This run uses the IHP SG13G2 PDK with a modified .lib file. The gates' delay, capacitance and power values were changed, so the results differ from those of the original IHP SG13G2. The other PDK files (.lef, .gds, wire RC) are unchanged.

<file path="config.mk">
export PLATFORM = ihp-sg13g2
export DESIGN_NAME = wb_spi_flash_rd
export DESIGN_NICKNAME = d
export VERILOG_FILES = /design/src/rtl/wb_spi_flash_rd.sv
export SDC_FILE = /design/constraint.sdc
export NUM_CORES = 1
export LEC_CHECK = 0
export ABC_CLOCK_PERIOD_IN_PS = 1000
export BUFFER_PORTS_ARGS = -buffer_cell sg13g2_buf_1
export CAP_MARGIN = 20
export CORE_MARGIN = 20
export CORE_UTILIZATION = 55
export CTS_BUF_LIST = sg13g2_buf_8
export DETAILED_ROUTE_END_ITERATION = 10
export GPL_TIMING_DRIVEN = 0
export LIB_FILES = /design/modified/sg13g2_stdcell_typ_1p20V_25C.lib
export PLACE_DENSITY = 0.79
export RECOVER_POWER = 100
export SETUP_SLACK_MARGIN = 0.05
export SLEW_MARGIN = 20
export SYNTH_ARGS = -nofsm -noshare
export SYNTH_HDL_FRONTEND = slang
export SYNTH_SLANG_ARGS = --single-unit
</file>
<file path="constraint.sdc">
create_clock -name wb_clk_i -period 1 [get_ports wb_clk_i]
set_input_delay 0.05 -clock wb_clk_i [delete_from_list [all_inputs] [get_ports wb_clk_i]]
set_output_delay 0.05 -clock wb_clk_i [all_outputs]
set_load 0.03 [all_outputs]
</file>
<file path="src/rtl/wb_spi_flash_rd.sv">
// Read-only Wishbone B3 classic slave that serves 32-bit words from SPI NOR flash (READ 0x03).
// Consecutive word reads keep chip select low and continue the flash stream without a new command.
module wb_spi_flash_rd #(
    parameter int unsigned CLK_DIV        = 1,
    parameter logic [23:0] FLASH_BASE     = 24'h100000,
    parameter int unsigned CS_HIGH_CYCLES = 4
) (
    input  logic        wb_clk_i,
    input  logic        wb_rst_i,
    input  logic [31:0] wb_adr_i,
    input  logic [31:0] wb_dat_i,
    input  logic [3:0]  wb_sel_i,
    input  logic        wb_we_i,
    input  logic        wb_cyc_i,
    input  logic        wb_stb_i,
    output logic [31:0] wb_dat_o,
    output logic        wb_ack_o,
    output logic        o_spi_cs_n,
    output logic        o_spi_clk,
    output logic        o_spi_mosi,
    input  logic        i_spi_miso
);

    // IDLE wait for req | CSHI cs_n high gap | CMD shift 03+addr | DATA shift in word | ACK one-cycle ack
    typedef enum logic [2:0] {IDLE, CSHI, CMD, DATA, ACK} state_t;

    localparam logic [15:0] DIV_LOAD = 16'(CLK_DIV - 1);
    localparam logic [15:0] CSH_LOAD = 16'(CS_HIGH_CYCLES - 1);

    state_t      state_q, state_d;
    logic [15:0] tmr_q, tmr_d;
    logic [4:0]  bit_q, bit_d;
    logic        phase_q, phase_d;
    logic [31:0] sr_q, sr_d;
    logic [23:0] fa_q, fa_d;
    logic [23:0] next_fa_q, next_fa_d;
    logic        stream_q, stream_d;
    logic        cs_n_q, cs_n_d;
    logic        sck_q, sck_d;
    logic        mosi_q, mosi_d;
    logic        ack_q, ack_d;
    logic [31:0] dat_q, dat_d;

    logic        req;
    logic [23:0] fa_req;
    logic        unused_ok;

    assign fa_req    = FLASH_BASE + {wb_adr_i[23:2], 2'b00};
    assign req       = wb_cyc_i & wb_stb_i & ~ack_q;
    assign unused_ok = ^{wb_adr_i[31:24], wb_adr_i[1:0], wb_dat_i, wb_sel_i};

    always_comb begin
        state_d   = state_q;
        tmr_d     = tmr_q;
        bit_d     = bit_q;
        phase_d   = phase_q;
        sr_d      = sr_q;
        fa_d      = fa_q;
        next_fa_d = next_fa_q;
        stream_d  = stream_q;
        cs_n_d    = cs_n_q;
        sck_d     = sck_q;
        mosi_d    = mosi_q;
        ack_d     = 1'b0;
        dat_d     = dat_q;

        case (state_q)
            IDLE: begin
                if (req && wb_we_i) begin
                    ack_d = 1'b1;
                end else if (req) begin
                    fa_d    = fa_req;
                    tmr_d   = DIV_LOAD;
                    bit_d   = 5'd31;
                    phase_d = 1'b0;
                    if (stream_q && (fa_req == next_fa_q)) begin
                        mosi_d  = 1'b0;
                        state_d = DATA;
                    end else if (stream_q) begin
                        cs_n_d   = 1'b1;
                        stream_d = 1'b0;
                        tmr_d    = CSH_LOAD;
                        state_d  = CSHI;
                    end else begin
                        cs_n_d  = 1'b0;
                        sr_d    = {8'h03, fa_req};
                        mosi_d  = sr_d[31];
                        state_d = CMD;
                    end
                end
            end
            CSHI: begin
                if (tmr_q == 16'd0) begin
                    cs_n_d  = 1'b0;
                    sr_d    = {8'h03, fa_q};
                    mosi_d  = sr_d[31];
                    tmr_d   = DIV_LOAD;
                    bit_d   = 5'd31;
                    phase_d = 1'b0;
                    state_d = CMD;
                end else begin
                    tmr_d = tmr_q - 16'd1;
                end
            end
            CMD, DATA: begin
                if (tmr_q != 16'd0) begin
                    tmr_d = tmr_q - 16'd1;
                end else begin
                    tmr_d = DIV_LOAD;
                    if (!phase_q) begin
                        sck_d   = 1'b1;
                        phase_d = 1'b1;
                        if (state_q == DATA) begin
                            sr_d = {sr_q[30:0], i_spi_miso};
                        end
                    end else begin
                        sck_d   = 1'b0;
                        phase_d = 1'b0;
                        if (bit_q != 5'd0) begin
                            bit_d = bit_q - 5'd1;
                            if (state_q == CMD) begin
                                sr_d   = {sr_q[30:0], 1'b0};
                                mosi_d = sr_q[30];
                            end
                        end else if (state_q == CMD) begin
                            bit_d   = 5'd31;
                            mosi_d  = 1'b0;
                            state_d = DATA;
                        end else begin
                            // first byte on the wire is the lowest flash address
                            dat_d   = {sr_q[7:0], sr_q[15:8], sr_q[23:16], sr_q[31:24]};
                            ack_d   = 1'b1;
                            state_d = ACK;
                        end
                    end
                end
            end
            ACK: begin
                next_fa_d = fa_q + 24'd4;
                stream_d  = 1'b1;
                state_d   = IDLE;
            end
            default: state_d = IDLE;
        endcase

        if (!wb_cyc_i && (state_q == CSHI || state_q == CMD || state_q == DATA)) begin
            state_d  = IDLE;
            cs_n_d   = 1'b1;
            sck_d    = 1'b0;
            mosi_d   = 1'b0;
            phase_d  = 1'b0;
            stream_d = 1'b0;
            ack_d    = 1'b0;
            dat_d    = dat_q;
        end
    end

    always_ff @(posedge wb_clk_i) begin
        if (wb_rst_i) begin
            state_q   <= IDLE;
            tmr_q     <= 16'd0;
            bit_q     <= 5'd0;
            phase_q   <= 1'b0;
            sr_q      <= 32'd0;
            fa_q      <= 24'd0;
            next_fa_q <= 24'd0;
            stream_q  <= 1'b0;
            cs_n_q    <= 1'b1;
            sck_q     <= 1'b0;
            mosi_q    <= 1'b0;
            ack_q     <= 1'b0;
            dat_q     <= 32'd0;
        end else begin
            state_q   <= state_d;
            tmr_q     <= tmr_d;
            bit_q     <= bit_d;
            phase_q   <= phase_d;
            sr_q      <= sr_d;
            fa_q      <= fa_d;
            next_fa_q <= next_fa_d;
            stream_q  <= stream_d;
            cs_n_q    <= cs_n_d;
            sck_q     <= sck_d;
            mosi_q    <= mosi_d;
            ack_q     <= ack_d;
            dat_q     <= dat_d;
        end
    end

    assign wb_dat_o   = dat_q;
    assign wb_ack_o   = ack_q;
    assign o_spi_cs_n = cs_n_q;
    assign o_spi_clk  = sck_q;
    assign o_spi_mosi = mosi_q;

endmodule

</file>
<file path="ihp-sg13g2_excerpts/config.mk">
# Excerpt of ihp-sg13g2/config.mk
# The design's config.mk overrides what is set with ?=.
export DONT_USE_CELLS += \
sg13g2_lgcp_1 \
sg13g2_sighold \
sg13g2_slgcp_1 \
sg13g2_dfrbp_2
export IO_PLACER_V ?= Metal2
export IO_PLACER_H ?= Metal3
export MIN_ROUTING_LAYER    ?= Metal2
export MAX_ROUTING_LAYER    ?= Metal5
</file>
<file path="ihp-sg13g2_excerpts/tech.lef">
# Excerpt of ihp-sg13g2/lef/sg13g2_tech.lef
LAYER Metal1
  TYPE ROUTING ;
  DIRECTION HORIZONTAL ;
  PITCH 0.42 ;
  WIDTH 0.16 ;
END Metal1
LAYER Metal2
  TYPE ROUTING ;
  DIRECTION VERTICAL ;
  PITCH 0.48 ;
  WIDTH 0.20 ;
END Metal2
LAYER Metal3
  TYPE ROUTING ;
  DIRECTION HORIZONTAL ;
  PITCH 0.42 ;
  WIDTH 0.20 ;
END Metal3
LAYER Metal4
  TYPE ROUTING ;
  DIRECTION VERTICAL ;
  PITCH 0.48 ;
  WIDTH 0.20 ;
END Metal4
LAYER Metal5
  TYPE ROUTING ;
  DIRECTION HORIZONTAL ;
  PITCH 0.42 ;
  WIDTH 0.20 ;
END Metal5
# Excerpt of ihp-sg13g2/lef/sg13g2_stdcell.lef
SITE CoreSite
  CLASS CORE ;
  SIZE 0.48 BY 3.78 ;
END CoreSite
</file>
<file path="ihp-sg13g2_excerpts/setRC.tcl">
# Excerpt of ihp-sg13g2/setRC.tcl
# Resistance in kohm and capacitance in pF, per um of wire. Final timing uses extracted values instead.
set_layer_rc -layer Metal2 -resistance 2.53519E-03 -capacitance 1.69121E-04
set_layer_rc -layer Metal3 -resistance 1.54329E-03 -capacitance 1.82832E-04
set_layer_rc -layer Metal4 -resistance 6.31424E-04 -capacitance 1.66454E-04
set_layer_rc -layer Metal5 -resistance 6.84051E-04 -capacitance 8.57431E-05
set_wire_rc -signal -resistance 2.07259E-03 -capacitance 1.73072E-04
set_wire_rc -clock -resistance 2.48603E-03 -capacitance 1.44812E-04
</file>
<file path="ihp-sg13g2_excerpts/modified/cells.lib">
/* modified .lib: these are not the original PDK's values */
/* An excerpt, not the whole library; the values are the modified ones that the flow read. Cells:
   for some kinds of gate, the type with the most instances after synthesis (run 1). Some cells of
   the worst setup path after synthesis (run 1) are included. Delay tables are given for some arcs
   of that path, cut to the rows and columns near its slews and loads. The other tables are samples,
   cut to their first index points. Other cells, attributes and tables are omitted. */
/* /design/modified/sg13g2_stdcell_typ_1p20V_25C.lib (modified) */
library (sg13g2_stdcell_typ_1p20V_25C) {
  delay_model : table_lookup;
  capacitive_load_unit (1,pf);
  leakage_power_unit : "1pW";
  time_unit : "1ns";
  voltage_unit : "1V";
  nom_voltage : 1.2;
  power_lut_template (POWER_7x7ds1) {
    variable_1 : input_transition_time;
    variable_2 : total_output_net_capacitance;
  }
  lu_table_template (TIMING_DELAY_7x7ds1) {
    variable_1 : input_net_transition;
    variable_2 : total_output_net_capacitance;
  }
  power_lut_template (passive_POWER_7x1ds1) {
    variable_1 : input_transition_time;
  }
  cell (sg13g2_a21oi_1) {
    area : 9.072;
    cell_leakage_power : 52.6594;
    pin (Y) {
      direction : "output";
      function : "!((A1*A2)+B1)";
      max_capacitance : 0.3;
      timing () {
        related_pin : "A2";
        timing_sense : negative_unate;
        timing_type : combinational;
        cell_rise (TIMING_DELAY_7x7ds1) {
          index_1 ("0.0186, 0.0966, 0.174");
          index_2 ("0.001, 0.0234, 0.039");
          values ( \
            "0.0357146, 0.121193, 0.179919", \
            "0.0540309, 0.142764, 0.201581", \
            "0.0650884, 0.160859, 0.220243" \
          );
        }
      }
      internal_power () {
        related_pin : "B1";
        rise_power (POWER_7x7ds1) {
          index_1 ("0.0186, 0.0966, 0.174");
          index_2 ("0.001, 0.0234, 0.039");
          values ( \
            "0.00194021, 0.00232732, 0.00229161", \
            "0.00188878, 0.00211201, 0.00215356", \
            "0.00202201, 0.00204578, 0.00209726" \
          );
        }
      }
    }
    pin (A1) {
      direction : "input";
      capacitance : 0.00247141;
      rise_capacitance : 0.00244845;
      fall_capacitance : 0.00249437;
    }
    pin (A2) {
      direction : "input";
      capacitance : 0.00250058;
      rise_capacitance : 0.00253857;
      fall_capacitance : 0.00246259;
    }
    pin (B1) {
      direction : "input";
      capacitance : 0.0023602;
      rise_capacitance : 0.00241802;
      fall_capacitance : 0.00230239;
    }
  }
  cell (sg13g2_and2_1) {
    area : 9.072;
    cell_leakage_power : 93.5748;
    pin (X) {
      direction : "output";
      function : "(A*B)";
      max_capacitance : 0.3;
      timing () {
        related_pin : "B";
        timing_sense : positive_unate;
        timing_type : combinational;
        cell_rise (TIMING_DELAY_7x7ds1) {
          index_1 ("0.0186, 0.0966, 0.174");
          index_2 ("0.001, 0.0234");
          values ( \
            "0.0545656, 0.107574", \
            "0.0783721, 0.131989", \
            "0.0946022, 0.149141" \
          );
        }
      }
    }
    pin (A) {
      direction : "input";
      capacitance : 0.00200862;
      rise_capacitance : 0.00201005;
      fall_capacitance : 0.00200718;
    }
    pin (B) {
      direction : "input";
      capacitance : 0.00200353;
      rise_capacitance : 0.00204571;
      fall_capacitance : 0.00196136;
    }
  }
  cell (sg13g2_buf_1) {
    area : 7.2576;
    cell_leakage_power : 94.8726;
    pin (X) {
      direction : "output";
      function : "A";
      max_capacitance : 0.3;
    }
    pin (A) {
      direction : "input";
      capacitance : 0.00176544;
      rise_capacitance : 0.00178833;
      fall_capacitance : 0.00174256;
    }
  }
  cell (sg13g2_buf_8) {
    area : 23.5872;
    pin (X) {
      direction : "output";
      function : "A";
      max_capacitance : 2.4;
      timing () {
        related_pin : "A";
        timing_sense : positive_unate;
        timing_type : combinational;
        cell_rise (TIMING_DELAY_7x7ds1) {
          index_1 ("0.0186, 0.0966, 0.174");
          index_2 ("0.001, 0.1872");
          values ( \
            "0.0346396, 0.0798008", \
            "0.0580807, 0.103971", \
            "0.0733311, 0.120439" \
          );
        }
      }
    }
    pin (A) {
      direction : "input";
      capacitance : 0.00668131;
      rise_capacitance : 0.0067929;
      fall_capacitance : 0.00656972;
    }
  }
  cell (sg13g2_dfrbpq_1) {
    area : 48.9888;
    cell_leakage_power : 301.204;
    pin (Q) {
      direction : "output";
      function : "IQ";
      max_capacitance : 0.3;
      timing () {
        related_pin : "CLK";
        timing_sense : non_unate;
        timing_type : rising_edge;
        cell_fall (TIMING_DELAY_7x7ds1) {
          index_1 ("0.0186, 0.0966");
          index_2 ("0.0234, 0.039");
          values ( \
            "0.15893, 0.185236", \
            "0.187608, 0.214018" \
          );
        }
      }
    }
    pin (CLK) {
      direction : "input";
      capacitance : 0.00180029;
      rise_capacitance : 0.00193008;
      fall_capacitance : 0.00164887;
      internal_power () {
        rise_power (passive_POWER_7x1ds1) {
          index_1 ("0.0186, 0.0966, 0.174");
          values ( \
            "0.0138085, 0.0133256, 0.0133586" \
          );
        }
      }
    }
    pin (D) {
      direction : "input";
      capacitance : 0.000922753;
      rise_capacitance : 0.000916195;
      fall_capacitance : 0.000929318;
    }
    pin (RESET_B) {
      direction : "input";
      capacitance : 0.00330633;
      rise_capacitance : 0.00331278;
      fall_capacitance : 0.00330095;
    }
    ff (IQ,IQN) {
      clear : "RESET_B'";
      clocked_on : "CLK";
      next_state : "D";
    }
  }
  cell (sg13g2_inv_1) {
    area : 5.4432;
    cell_leakage_power : 32.7617;
    pin (Y) {
      direction : "output";
      function : "!(A)";
      max_capacitance : 0.3;
      timing () {
        related_pin : "A";
        timing_sense : negative_unate;
        timing_type : combinational;
        cell_rise (TIMING_DELAY_7x7ds1) {
          index_1 ("0.0186, 0.0966");
          index_2 ("0.001, 0.0234, 0.039");
          values ( \
            "0.01748, 0.0721624, 0.108916", \
            "0.0338584, 0.108272, 0.146491" \
          );
        }
      }
    }
    pin (A) {
      direction : "input";
      capacitance : 0.00217926;
      rise_capacitance : 0.00221859;
      fall_capacitance : 0.00213994;
    }
  }
  cell (sg13g2_mux2_1) {
    area : 18.144;
    cell_leakage_power : 236.485;
    pin (X) {
      direction : "output";
      function : "(!S*A0)+(S*A1)";
      max_capacitance : 0.3;
      timing () {
        related_pin : "A0";
        timing_sense : positive_unate;
        timing_type : combinational;
        cell_rise (TIMING_DELAY_7x7ds1) {
          index_1 ("0.0186, 0.0966, 0.174");
          index_2 ("0.001, 0.0234");
          values ( \
            "0.0606548, 0.114873", \
            "0.08792, 0.142394", \
            "0.106474, 0.161633" \
          );
        }
      }
    }
    pin (A0) {
      direction : "input";
      capacitance : 0.00186297;
      rise_capacitance : 0.00189142;
      fall_capacitance : 0.00183451;
    }
    pin (A1) {
      direction : "input";
      capacitance : 0.00193269;
      rise_capacitance : 0.00196102;
      fall_capacitance : 0.00190435;
    }
    pin (S) {
      direction : "input";
      capacitance : 0.00338371;
      rise_capacitance : 0.00341472;
      fall_capacitance : 0.0033527;
    }
  }
  cell (sg13g2_nand2_1) {
    area : 7.2576;
    cell_leakage_power : 42.2477;
    pin (Y) {
      direction : "output";
      function : "!(A*B)";
      max_capacitance : 0.3;
      internal_power () {
        related_pin : "B";
        rise_power (POWER_7x7ds1) {
          index_1 ("0.0186, 0.0966, 0.174");
          index_2 ("0.001, 0.0234, 0.039");
          values ( \
            "0.00241687, 0.00259967, 0.00256909", \
            "0.00222786, 0.00243101, 0.00243744", \
            "0.002372, 0.0023546, 0.00240058" \
          );
        }
      }
    }
    pin (A) {
      direction : "input";
      capacitance : 0.00210673;
      rise_capacitance : 0.00213718;
      fall_capacitance : 0.00207628;
    }
    pin (B) {
      direction : "input";
      capacitance : 0.00217403;
      rise_capacitance : 0.0022601;
      fall_capacitance : 0.00208795;
    }
  }
  cell (sg13g2_nand3_1) {
    area : 9.072;
    pin (Y) {
      direction : "output";
      function : "!(A*B*C)";
      max_capacitance : 0.3;
      timing () {
        related_pin : "B";
        timing_sense : negative_unate;
        timing_type : combinational;
        cell_fall (TIMING_DELAY_7x7ds1) {
          index_1 ("0.0186, 0.0966, 0.174");
          index_2 ("0.001, 0.0234");
          values ( \
            "0.0490496, 0.173552", \
            "0.0729568, 0.20522", \
            "0.0887219, 0.234242" \
          );
        }
      }
    }
    pin (A) {
      direction : "input";
      capacitance : 0.00210223;
      rise_capacitance : 0.00212849;
      fall_capacitance : 0.00207597;
    }
    pin (B) {
      direction : "input";
      capacitance : 0.00219693;
      rise_capacitance : 0.00227388;
      fall_capacitance : 0.00211997;
    }
    pin (C) {
      direction : "input";
      capacitance : 0.00217479;
      rise_capacitance : 0.00226318;
      fall_capacitance : 0.00208641;
    }
  }
  cell (sg13g2_nor2_1) {
    area : 7.2576;
    cell_leakage_power : 67.9973;
    pin (Y) {
      direction : "output";
      function : "!(A+B)";
      max_capacitance : 0.3;
      timing () {
        related_pin : "A";
        timing_sense : negative_unate;
        timing_type : combinational;
        cell_rise (TIMING_DELAY_7x7ds1) {
          index_1 ("0.0186, 0.0966");
          index_2 ("0.001, 0.0234, 0.039");
          values ( \
            "0.020135, 0.0830002, 0.126094", \
            "0.0314931, 0.0979392, 0.141178" \
          );
        }
      }
    }
    pin (A) {
      direction : "input";
      capacitance : 0.00203726;
      rise_capacitance : 0.00201816;
      fall_capacitance : 0.00205635;
    }
    pin (B) {
      direction : "input";
      capacitance : 0.00195577;
      rise_capacitance : 0.00200516;
      fall_capacitance : 0.00190638;
    }
  }
  cell (sg13g2_o21ai_1) {
    area : 9.072;
    cell_leakage_power : 105.111;
    pin (Y) {
      direction : "output";
      function : "!((A1+A2)*B1)";
      max_capacitance : 0.3;
      timing () {
        related_pin : "A2";
        timing_sense : negative_unate;
        timing_type : combinational;
        cell_rise (TIMING_DELAY_7x7ds1) {
          index_1 ("0.0186, 0.0966");
          index_2 ("0.001, 0.0234, 0.039");
          values ( \
            "0.0497112, 0.183909, 0.275176", \
            "0.0747128, 0.214193, 0.305759" \
          );
        }
      }
    }
    pin (A1) {
      direction : "input";
      capacitance : 0.00286582;
      rise_capacitance : 0.00294455;
      fall_capacitance : 0.00278708;
    }
    pin (A2) {
      direction : "input";
      capacitance : 0.00283951;
      rise_capacitance : 0.00299841;
      fall_capacitance : 0.00268061;
    }
    pin (B1) {
      direction : "input";
      capacitance : 0.00272819;
      rise_capacitance : 0.00280468;
      fall_capacitance : 0.00265169;
    }
  }
  cell (sg13g2_or2_1) {
    area : 9.072;
    cell_leakage_power : 88.4691;
    pin (X) {
      direction : "output";
      function : "(A+B)";
      max_capacitance : 0.3;
      timing () {
        related_pin : "A";
        timing_sense : positive_unate;
        timing_type : combinational;
        cell_rise (TIMING_DELAY_7x7ds1) {
          index_1 ("0.0186, 0.0966, 0.174");
          index_2 ("0.001, 0.0234, 0.039");
          values ( \
            "0.038893, 0.0844153, 0.114384", \
            "0.064536, 0.110419, 0.140425", \
            "0.0810729, 0.127556, 0.157533" \
          );
        }
      }
    }
    pin (A) {
      direction : "input";
      capacitance : 0.00234531;
      rise_capacitance : 0.00233634;
      fall_capacitance : 0.00235428;
    }
    pin (B) {
      direction : "input";
      capacitance : 0.00218226;
      rise_capacitance : 0.00223151;
      fall_capacitance : 0.00213301;
    }
  }
  cell (sg13g2_tiehi) {
    area : 7.2576;
    cell_leakage_power : 38.3236;
    pin (L_HI) {
      direction : "output";
      function : "1";
    }
  }
  cell (sg13g2_xor2_1) {
    area : 14.5152;
    cell_leakage_power : 164.487;
    pin (X) {
      direction : "output";
      function : "(A^B)";
      max_capacitance : 0.3;
      timing () {
        related_pin : "A";
        timing_sense : non_unate;
        timing_type : combinational;
        cell_rise (TIMING_DELAY_7x7ds1) {
          index_1 ("0.0186, 0.0966, 0.174");
          index_2 ("0.001, 0.0234, 0.039");
          values ( \
            "0.0528536, 0.1716, 0.25293", \
            "0.0786056, 0.20139, 0.282984", \
            "0.094365, 0.226467, 0.308744" \
          );
        }
      }
    }
    pin (A) {
      direction : "input";
      capacitance : 0.00436641;
      rise_capacitance : 0.00441837;
      fall_capacitance : 0.00431443;
    }
    pin (B) {
      direction : "input";
      capacitance : 0.00390306;
      rise_capacitance : 0.00396475;
      fall_capacitance : 0.00384138;
    }
  }
}
</file>
The following results are with the modified .lib, not the original.
== Yosys cells after proc, flatten, opt, wreduce, memory -nomap -nowiden ==
Cells that the tools add are included.

* Flip-flop bits (word level): 142
* Latch bits: 0
* RAM bits: 0
* Memory bits (read-only): 0
* Input port bits: 74
* Logic and storage cells: 137
* Memories kept: 0

* $add $sub $neg: 4
* $mul: 0
* Divide/modulo/power cells: 0
* Order comparisons: 0
* Equality and inequality tests: 19
* Shifts and indexed selects: 0
* Multiplexer cells: 67
* Bitwise gates (word level): 8
* Reduce and logical (&&, ||, !) cells: 26

{| class="wikitable"
|+ Operator list
! cell !! number
|-
| 2-to-1 mux 32 bit || 10
|-
| case mux 32 bit (3 select lines) || 1
|-
| 2-to-1 mux 16 bit || 4
|-
| case mux 16 bit (3 select lines) || 1
|-
| 2-to-1 mux 5 bit || 7
|-
| 2-to-1 mux 1 bit || 26
|-
| adder 21 x 24 -> 24 bit, first input constant || 1
|-
| adder 24 x 3 -> 24 bit, second input constant || 1
|-
| equality test 24 bit || 1
|-
| 2-to-1 mux 3 bit || 7
|-
| inequality test 2 bit, second input constant || 9
|-
| zero test 16 bit || 1
|-
| nonzero test 16 bit || 1
|-
| subtractor 16 x 1 -> 16 bit, second input constant || 1
|-
| inequality test 3 bit, second input constant || 5
|-
| case mux 5 bit (3 select lines) || 1
|-
| AND reduction 6 bit || 2
|-
| AND reduction 10 bit || 1
|-
| AND reduction 5 bit || 2
|-
| case mux 3 bit (3 select lines) || 1
|-
| 2-to-1 mux 2 bit || 4
|-
| AND reduction 8 bit || 1
|-
| AND reduction 7 bit || 1
|-
| equality test 3 x 2 -> 1 bit, second input constant || 2
|-
| other kinds (18) || 33
|}

== Longest topological paths before layout ==
Gate-level depths: netlist (run 1).

* Word-level depth: 7
* Gate-level depth with buffers: 11

== Worst setup path after synthesis (run 1) ==
OpenSTA, ideal clock, no wires.

* Kind: register -> register
* Start point: register ack_q (netlist: wb_ack_o)
* End point: register sr_q[1]
* Setup time: 89 ps
* Data arrival time: 854 ps
* Path slack: 57 ps
* Stages on the path, launching flop included: 11
* Buffers on the path: 4
* Cells stage by stage: dfrbpq_1 > nand3b_1 > buf_4 > o21ai_1 > and2_1 > buf_8 > and3_1 > buf_8 > buf_16 > nand3_1 > a21oi_1

* Cells in the longest elaborated chain, start to end: 5
* Elaborated cells between the ends (all ways): 6

{| class="wikitable"
|+ Ends and longest elaborated chain
! what !! line !! source
|-
| start, declared || 41 || <nowiki>logic ack_q, ack_d;</nowiki>
|-
| start signal, assigned || 185 || <nowiki>ack_q <= ack_d;</nowiki>
|-
| inverter 1 bit * || 49 || <nowiki>assign req = wb_cyc_i & wb_stb_i & ~ack_q;</nowiki>
|-
| bitwise AND 1 bit * || 49 ||
|-
| logical AND 1 bit || 69 || <nowiki>if (req && wb_we_i) begin</nowiki>
|-
| inequality test 2 bit (no source line) || -- ||
|-
| AND reduction 10 bit (no source line) * || -- ||
|-
| end signal, assigned || 178 || <nowiki>sr_q <= sr_d;</nowiki>
|-
| end, declared || 34 || <nowiki>logic [31:0] sr_q, sr_d;</nowiki>
|}

Mark *: on every way between the ends. The rest lies on a longest branch, timed or not.
A chain may end at the register's enable or synchronous reset.

== Worst setup path in the final report (run 1) ==
* Start point: register next_fa_q[8]
* End point: register state_q[1]

* Cells in the longest elaborated chain, start to end: 6

{| class="wikitable"
|+ Ends and longest elaborated chain
! what !! line !! source
|-
| start, declared || 36 || <nowiki>logic [23:0] next_fa_q, next_fa_d;</nowiki>
|-
| start signal, assigned || 180 || <nowiki>next_fa_q <= next_fa_d;</nowiki>
|-
| equality test 24 bit || 76 || <nowiki>if (stream_q && (fa_req == next_fa_q)) begin</nowiki>
|-
| logical AND 1 bit || 76 ||
|-
| 2-to-1 mux 2 bit || 76 ||
|-
| 2-to-1 mux 3 bit || 71 || <nowiki>end else if (req) begin</nowiki>
|-
| 2-to-1 mux 3 bit || 69 ||
|-
| case mux 3 bit (3 select lines) || 67 || <nowiki>case (state_q)</nowiki>
|-
| end signal, assigned || 174 || <nowiki>state_q <= state_d;</nowiki>
|-
| end, declared || 30 || <nowiki>state_t state_q, state_d;</nowiki>
|}

No other way between the ends. The select of a mux whose other input is x is not followed.

== The excerpt's cells in the synthesized netlist (run 1) ==
{| class="wikitable"
|+ Instances and area
! cell !! number !! total area (µm²)
|-
| nand2_1 || 194 || 1408.0
|-
| dfrbpq_1 || 138 || 6760.5
|-
| a21oi_1 || 112 || 1016.1
|-
| nor2_1 || 62 || 450.0
|-
| buf_1 || 54 || 391.9
|-
| o21ai_1 || 52 || 471.7
|-
| xor2_1 || 40 || 580.6
|-
| nand3_1 || 23 || 208.7
|-
| inv_1 || 17 || 92.5
|-
| and2_1 || 10 || 90.7
|-
| buf_8 || 4 || 94.3
|-
| or2_1 || 4 || 36.3
|-
| mux2_1 || 1 || 18.1
|-
| tiehi || 1 || 7.3
|-
| other types (19) || 153 || 1737.3
|-
| all cells || 865 || 13364.0
|}

== Worst setup path after synthesis (run 1), arc by arc ==
OpenSTA, ideal clock, no wires.

* Kind: register -> register
* Clock arrival at the launching flip-flop: 0.0000 ns

{| class="wikitable"
|+ Arcs
! cell !! timing arc !! edges !! slew at the input (ns) !! output load (pF) !! arc delay (ns) !! arrival at the output (ns)
|-
| dfrbpq_1 || CLK to Q || rise to fall || 0.0000 || 0.0316 || 0.1659 || 0.1659
|-
| nand3b_1 || A_N to Y || fall to fall || 0.0783 || 0.0028 || 0.1023 || 0.2682
|-
| buf_4 || A to X || fall to fall || 0.0478 || 0.0081 || 0.0504 || 0.3186
|-
| o21ai_1 || A2 to Y || fall to rise || 0.0140 || 0.0132 || 0.1212 || 0.4398
|-
| and2_1 || B to X || rise to rise || 0.1392 || 0.0068 || 0.1013 || 0.5412
|-
| buf_8 || A to X || rise to rise || 0.0336 || 0.0135 || 0.0422 || 0.5833
|-
| and3_1 || B to X || rise to rise || 0.0131 || 0.0068 || 0.0896 || 0.6730
|-
| buf_8 || A to X || rise to rise || 0.0364 || 0.0294 || 0.0469 || 0.7199
|-
| buf_16 || A to X || rise to rise || 0.0179 || 0.0222 || 0.0371 || 0.7570
|-
| nand3_1 || B to Y || rise to fall || 0.0121 || 0.0025 || 0.0552 || 0.8121
|-
| a21oi_1 || A2 to Y || fall to rise || 0.0446 || 0.0009 || 0.0415 || 0.8536
|}

* Data arrival time: 0.8536 ns
* Data required time: 0.9106 ns
* Path slack: 0.0570 ns

The following results are with the modified .lib, not the original.
==> flow_metrics.tcl, run 1 <==
set metrics [dict create \
    power.share.clock 0.323 \
    cts-root-buf "buf_8" \
    ys_top_cells_by_count "nand2_1 (194), dfrbpq_1 (138), a21oi_1 (112)" \
    slew_headroom 0.9043 \
    grt_pass1_wl_mm 44.20 \
    synthSimpleGateAreaFrac 0.2255 \
    port_buffers 60 \
    max_freq_ghz 0.9818 \
    cp-start-kind "register" \
    cts_tree "done" \
    cts_made_buffers 49 \
    layout-drive-gt1-share 0.1660 \
    synth_seq_cells 138 \
    power.total_mw 19.07 \
    max_cap_viol_count 0 \
    avgSynthCellArea_um2 15.45 \
    worst_setup_path_end_kind "register" \
    ant_nets 0 \
    r2r.worst_path.cells 10 \
    ir_drop_mv 13.87 \
    synth_comb_area_leader "simple AND/OR/NAND/NOR gates" \
    syn_area_mm2 0.01336 \
    yosys-top-cells-area "dfrbpq_1 (51%), nand2_1 (11%), a21oi_1 (7.6%), xor2_1 (4.3%), o21ai_1 (3.5%)" \
    pwr-share-comb 0.143 \
    criticalPathCategory "reg -> reg" \
    io_pins 110 \
    synth_area_leader_cell "dfrbpq_1" \
    design_area_mm2 0.01782 \
    start_util 0.5684 \
    synth_xor_area_frac 0.05974 \
    setup_ws_ns -0.01852 \
    switchingPower_mw 2.923 \
    synth_compound_area_frac 0.1438 \
    finalHoldViolCount 0 \
    min_period_ns 1.019 \
    power_density_mw_per_mm2 1071 \
    hold_depth 3 \
    die_x_um 195.9 \
    worst_pin_slew_ns 0.2399 \
    postLayoutCoreUtil 0.7576 \
    overflow 0 \
    core.rowCount 40 \
    drv_fanout 1 \
    synth_top_area_share 0.5059 \
    drt_iter0_markers 530 \
    wl_per_cell_um 25.43 \
    synth.most_common_cell "nand2_1" \
    gp_congestion 0.5007 \
    htreeDepth 5 \
    worst_clock_skew_ns 0.004577 \
    diodes 0 \
    finalSetupViolations 3 \
    place_inst 1113 \
    clkLatencyLatePin_ns 0.16 \
    die_area_mm2 0.03837 \
    grt_setup_unrepaired "yes" \
    drc 0 \
    internal_power_mw 16.15 \
    required_ns 1.06 \
    critPathMaxFanout 4 \
    ctsHoldBuffers 0 \
    nFillCells 991 \
    yosys_warnings 1 \
    avgViaCountPerCell 5.941 \
    ys_types 33 \
    area_delta_synth_final_pct 33.30 \
    status "finished with violations" \
    via_count 7301 \
    wirelength_mm 31.25 \
    min_path_type "in -> reg" \
    switching_share 0.1533 \
    clk_pin_slew_ns 0.01 \
    violations "fanout limit, setup timing" \
    grt_use_total 0.09932 \
    layout.nets 1295 \
    clockBufferDepth 3 \
    fin_cells 1229 \
    synthCells 865 \
    yosysSeqAreaShare 0.5059 \
    drtPass1Iterations 5 \
    drv_slew 0 \
    seq_power_share 0.534 \
    antenna_found_initial 0 \
    die_h_um 195.9 \
    synthFlopType "dfrbpq_1" \
    place_area_mm2 0.01516 \
    numClockSinks 138 \
    fin_crit_sh 1.019 \
    grt_pass1_vias 6822 \
    core_mm2 0.02351 \
    tapCellCount 0 \
    synthMuxAreaShare 0.001358 \
    cp.arrival_ns 1.08 \
    dp_hpwl_mm 21.89 \
    grt_max_degree 17 \
    cellLeakagePower_nw 328.7 \
]
## area by class of cell
type	instances	area, um2	area share
Sequential cell	138	6771	0.3801
Buffer	80	896.3	0.05031
Clock inverter	10	54.43	0.003055
Inverter	18	99.79	0.005601
Timing Repair Buffer	168	1640	0.09207
Tie cell	138	1002	0.05622
Clock buffer	49	1156	0.06487
Multi-Input combinational cell	628	6196	0.3478
## cell families (layout without fill, tap and decap cells)
| family | count (synthesis) | after routing |
|---|---|---|
| other cells | 1 | 138 |
| compound gates | 200 | 200 |
| mux | 1 | 1 |
| buf+inv | 98 | 325 |
| xor+xnor | 55 | 55 |
| flops | 138 | 138 |
| simple gates | 372 | 372 |
## registers in the layout, indices dropped and copies added (netlist names)
signal and flops:
bit_q 5, fa_q 22, next_fa_q 22, o_spi_clk 1, o_spi_cs_n 1, o_spi_mosi 1, phase_q 1, sr_q 32
state_q 3, stream_q 1, tmr_q 16, wb_ack_o 1, wb_dat_o 32
## power by group through the flow
| stage | Sequential [mW] | Clock, mW | Combinational [mW] |
|---|---|---|---|
| 5_1_grt | 10.2 | 6.42 | 2.94 |
| 3_5_place_dp | 10.2 | 0 | 1.84 |
| 4_1_cts | 10.2 | 6.14 | 1.97 |
| 2_1_floorplan | 10.1 | 0 | 1.34 |
| 6_report | 10.2 | 6.15 | 2.73 |
| 3_3_place_gp | 10.2 | 0 | 1.71 |
## cells in the final DEF, fill, tap and decap left out, types with 16 or more instances in the layout
cell        n
a21oi_1    91
a21oi_2    21
a22oi_1    23
buf_1     195
buf_2      16
buf_8      77
dfrbpq_1  132
inv_1      27
nand2_1   135
nand2_2    60
nand3_1    23
nor2_1     62
nor3_1     25
o21ai_1    52
tiehi     138
xor2_1     40
## through the flow
| stage | hold slack, ns | TNS (ns) | setup WS [ns] |
|---|---|---|---|
| finish | 0.02056 | -0.03672 | -0.01852 |
| floorplan | 0.1221 | 0 | 0.05695 |
| detailed placement | 0.1805 | -10.58 | -0.1926 |
| global placement | 0.1802 | -0.08053 | -0.06359 |
| global route | 0.004773 | -0.7189 | -0.04944 |
| CTS | 0.003476 | 0 | 0.02442 |
## metal layers
layer	up-vias	global-route usage	wire, um
Metal2	3361	0.2459	15680
Metal5	-	0	14
Metal3	305	0.1576	13380
Metal4	3	0.004257	2181
Metal1	3632	-	-
## final timing paths
check,from,to,slack (ns)
worst max-delay path,next_fa_q[8],state_q[1],-0.02
worst min-delay path,wb_adr_i[4],fa_q[4],0.02
worst max register to register,next_fa_q[8],state_q[1],-0.02
worst min register to register,next_fa_q[8],next_fa_q[8],0.19
## what timing repair did
item | 4_1_cts | 5_1_grt
pin swaps | 15 | 45
endpoints found under the setup margin | 101 | 103
resized for setup | 56 | 145
setup buffers | 8 | 49
## worst max-delay path, cell delays in order, from the launching register on
cell and delay (ns):
dfrbpq_1 0.13, xor2_1 0.11, nor4_2 0.08, nand4_1 0.12, buf_2 0.07, or4_1 0.14
buf_8 0.05, buf_1 0.04, buf_8 0.04, a21o_1 0.07, a221oi_1 0.08
Note: power is estimated with default switching activity, not from simulation.
==> run 2: changes to the inputs <==
--- a/config.mk
+++ b/config.mk
@@ -5,6 +5,7 @@
 export SDC_FILE = /design/constraint.sdc
 export NUM_CORES = 1
 export LEC_CHECK = 0
+export ABC_AREA = 1
 export ABC_CLOCK_PERIOD_IN_PS = 1000
 export BUFFER_PORTS_ARGS = -buffer_cell sg13g2_buf_1
 export CAP_MARGIN = 20
The following results are with the modified .lib, not the original.
==> run 2 against run 1 <==
  * The flow finishes with violations (fanout limit)
  * Area after synthesis fell by 1.3%
  * Critical endpoint is now next_fa_q[19]
  * Utilization down 4.9 points
  * Die area is 1.1% lower
  * Sequential cell count stayed put
  * Critical path type unchanged
  * Largest power group unchanged
  * Hold slack worse by 0.0045 ns
  * Non-clock buffer count down 69
==> flow_metrics.tcl, run 2 <==
set metrics [dict create \
    cts_tree "done" \
    finalHoldViolCount 0 \
    worstReg2RegEnd "next_fa_q[19]" \
    max_freq_ghz 1.054 \
    clockBufferDepth 3 \
    clkLatencyLatePin_ns 0.16 \
    fin_crit_sh 0.9488 \
    layout.nets 1296 \
    max_cap_viol_count 0 \
    start_util 0.5642 \
    synth.most_common_cell "nor2_1" \
    metal2Wirelength_mm 14.02 \
    grt_max_degree 17 \
    r2r_slack_ns 0.05 \
    drtPass1Iterations 5 \
    grt_pass1_wl_mm 42.57 \
    layout_common_cells "nor2_1 (238), buf_1 (156), tiehi (138)" \
    slew_headroom 0.9109 \
    tapCellCount 0 \
    metal4_length_mm 1.528 \
    slowest_delay_ns 0.14 \
    syn_area_mm2 0.01319 \
    grt_use_metal3 0.1528 \
    min_period_ns 0.9488 \
    synth_seq_cells 138 \
    drv_slew 0 \
    htreeDepth 5 \
    cp.arrival_ns 1.02 \
    finalSetupViolations 0 \
    grt_pass1_vias 6704 \
    final_common_cell "nor2_1" \
    synth_top_area_share 0.5128 \
    top_usage_layer "Metal2" \
    tns_ns 0 \
    die_x_um 194.8 \
    drc 0 \
    seq_power_share 0.511 \
    violations "fanout limit" \
    worst_setup_path_end_kind "register" \
    yosys_warnings 1 \
    die_h_um 194.8 \
    nFillCells 1131 \
    pwr-share-comb 0.218 \
    synth_area_leader_cell "dfrbpq_1" \
    metal4_usage 0.001279 \
    numClockSinks 138 \
    switchingPower_mw 4.584 \
    ys_types 32 \
    ir_drop_mv 14.75 \
    die_area_mm2 0.03796 \
    crit_path_end "next_fa_q[19]" \
    worst_clock_skew_ns 0.004205 \
    synthFlopType "dfrbpq_1" \
    antenna_found_initial 0 \
    hold_slack_ns 0.01608 \
    cts-root-buf "buf_8" \
    overflow 0 \
    status "finished with violations" \
    switching_share 0.2038 \
    clk_pin_slew_ns 0.02 \
    startpoint "fa_q[2]" \
    use_metal2 0.2420 \
    ys_top_cells_by_count "nor2_1 (250), dfrbpq_1 (138), inv_1 (117)" \
    dr_wl_metal3_mm 12.00 \
    cp-start-kind "register" \
    r2r-start "fa_q[2]" \
    via_count 6812 \
    crit_chain "nand2_2 -> nor4_2 -> inv_2 -> nor4_2 -> buf_1 -> inv_1 -> nor4_2 -> nand2_1 -> nor4_2 -> buf_2 -> xnor2_1 -> a21oi_1" \
    avgViaCountPerCell 5.538 \
    regArea_mm2 0.006771 \
    cts_made_buffers 49 \
    power_density_mw_per_mm2 1359 \
    port_buffers 61 \
    avgSynthCellArea_um2 14.60 \
    slowest_stage "dfrbpq_2" \
    diodes 0 \
    r2r.worst_path.cells 12 \
    internal_power_mw 17.91 \
    layout-drive-gt1-share 0.1016 \
    grt_use_total 0.09647 \
    multi_input_area_mm2 0.005387 \
    criticalPathCategory "reg -> reg" \
    wirelength_mm 27.58 \
    min_path_type "in -> reg" \
    postLayoutCoreUtil 0.7083 \
    critPathMaxFanout 3 \
    cellLeakagePower_nw 345.6 \
    wl_per_cell_um 22.42 \
    worst_pin_slew_ns 0.2233 \
    synthCells 903 \
    grt_setup_unrepaired "yes" \
    power.total_mw 22.49 \
    dp_hpwl_mm 21.36 \
    gp_congestion 0.5157 \
    core.rowCount 40 \
    power.share.clock 0.271 \
    ant_nets 0 \
    drv_fanout 1 \
    cpMostUsedCell "nor4_2" \
    required_ns 1.07 \
    yosysSeqAreaShare 0.5128 \
    drt_iter0_markers 372 \
    yosys-top-cells-area "dfrbpq_1 (51%), nor2_1 (14%), nor3_1 (6.9%), a21oi_1 (6.3%), inv_1 (4.8%)" \
    area_delta_synth_final_pct 25.54 \
    core_mm2 0.02337 \
    io_pins 110 \
]
-- run 2: routing by layer --
metal,vias to the layer above,share of wire
Metal1,3551,-
Metal2,3003,0.51
Metal3,252,0.44
Metal4,6,0.055
Metal5,-,0.0012
-- run 2: kinds of logic (layout without fill, tap and decap cells) --
family	Yosys count	in the layout	share of synthesized area
xor gates and xnor gates	29	29	0.03193
buffers and inverters	172	362	0.08725
AOI/OAI and AO/OA	136	136	0.1024
DFF	138	138	0.5128
and+or+nand+nor	427	427	0.2651
other	1	138	0.0005505
-- run 2: worst min path at each step --
| stage | from | end | slack (ns) | cells after the start |
|---|---|---|---|---|
| final | wb_adr_i[16] | fa_q[16] | 0.02 | 3 |
| after detailed placement | i_spi_miso | sr_q[0] | 0.17 | 3 |
| after global routing | wb_adr_i[6] | fa_q[6] | 0.001 | 3 |
| after CTS | wb_adr_i[16] | fa_q[16] | 0.003 | 3 |
| after floorplan | wb_adr_i[10] | fa_q[10] | 0.11 | 2 |
| after global placement | i_spi_miso | sr_q[0] | 0.16 | 3 |
-- run 2: layout make-up --
class                           count  share of cell area
Clock buffer                       49             0.06982
Tie cell                          138             0.06051
Clock inverter                     10            0.003288
Multi-Input combinational cell    592              0.3254
Buffer                             48             0.02642
Inverter                          124             0.04297
Sequential cell                   138              0.4091
Timing Repair Buffer              131             0.06248
-- run 2: metrics by stage --
| step | cells | area, um2 | setup WS, ns |
|---|---|---|---|
| detailed placement | 1145 | 14940 | -0.06156 |
| CTS | 1212 | 16300 | 0.05177 |
| global placement | 1101 | 14620 | 0.01019 |
| finish | 1230 | 16550 | 0.05117 |
| global route | 1230 | 16550 | 0.002253 |
| floorplan | 1040 | 14180 | 0.1760 |
-- run 2: what timing repair did --
item                                    CTS  global route
endpoints found under the setup margin   62            78
hold endpoints to repair                  4             0
pin swaps                                 5            18
gates resized for setup                  16            45
setup buffers                             4            18
hold buffers                              4             0
-- run 2: power by group through the flow --
stage	Clock [mW]	Combinational, mW	Sequential [mW]
after floorplan	0	3.02	11.4
after global placement	0	3.88	11.5
after detailed placement	0	4.30	11.5
after CTS	6.12	4.48	11.5
after global routing	6.39	5.54	11.6
final	6.09	4.91	11.5
-- run 2: critical path, delay by kind of cell, from the launching register on --
kind | cells | cell delay (ns)
AND/OR/NAND/NOR | 6 | 0.40
flip-flops | 1 | 0.14
AO/OA/AOI/OAI | 1 | 0.06
XOR/XNOR | 1 | 0.08
buffers and inverters | 4 | 0.18
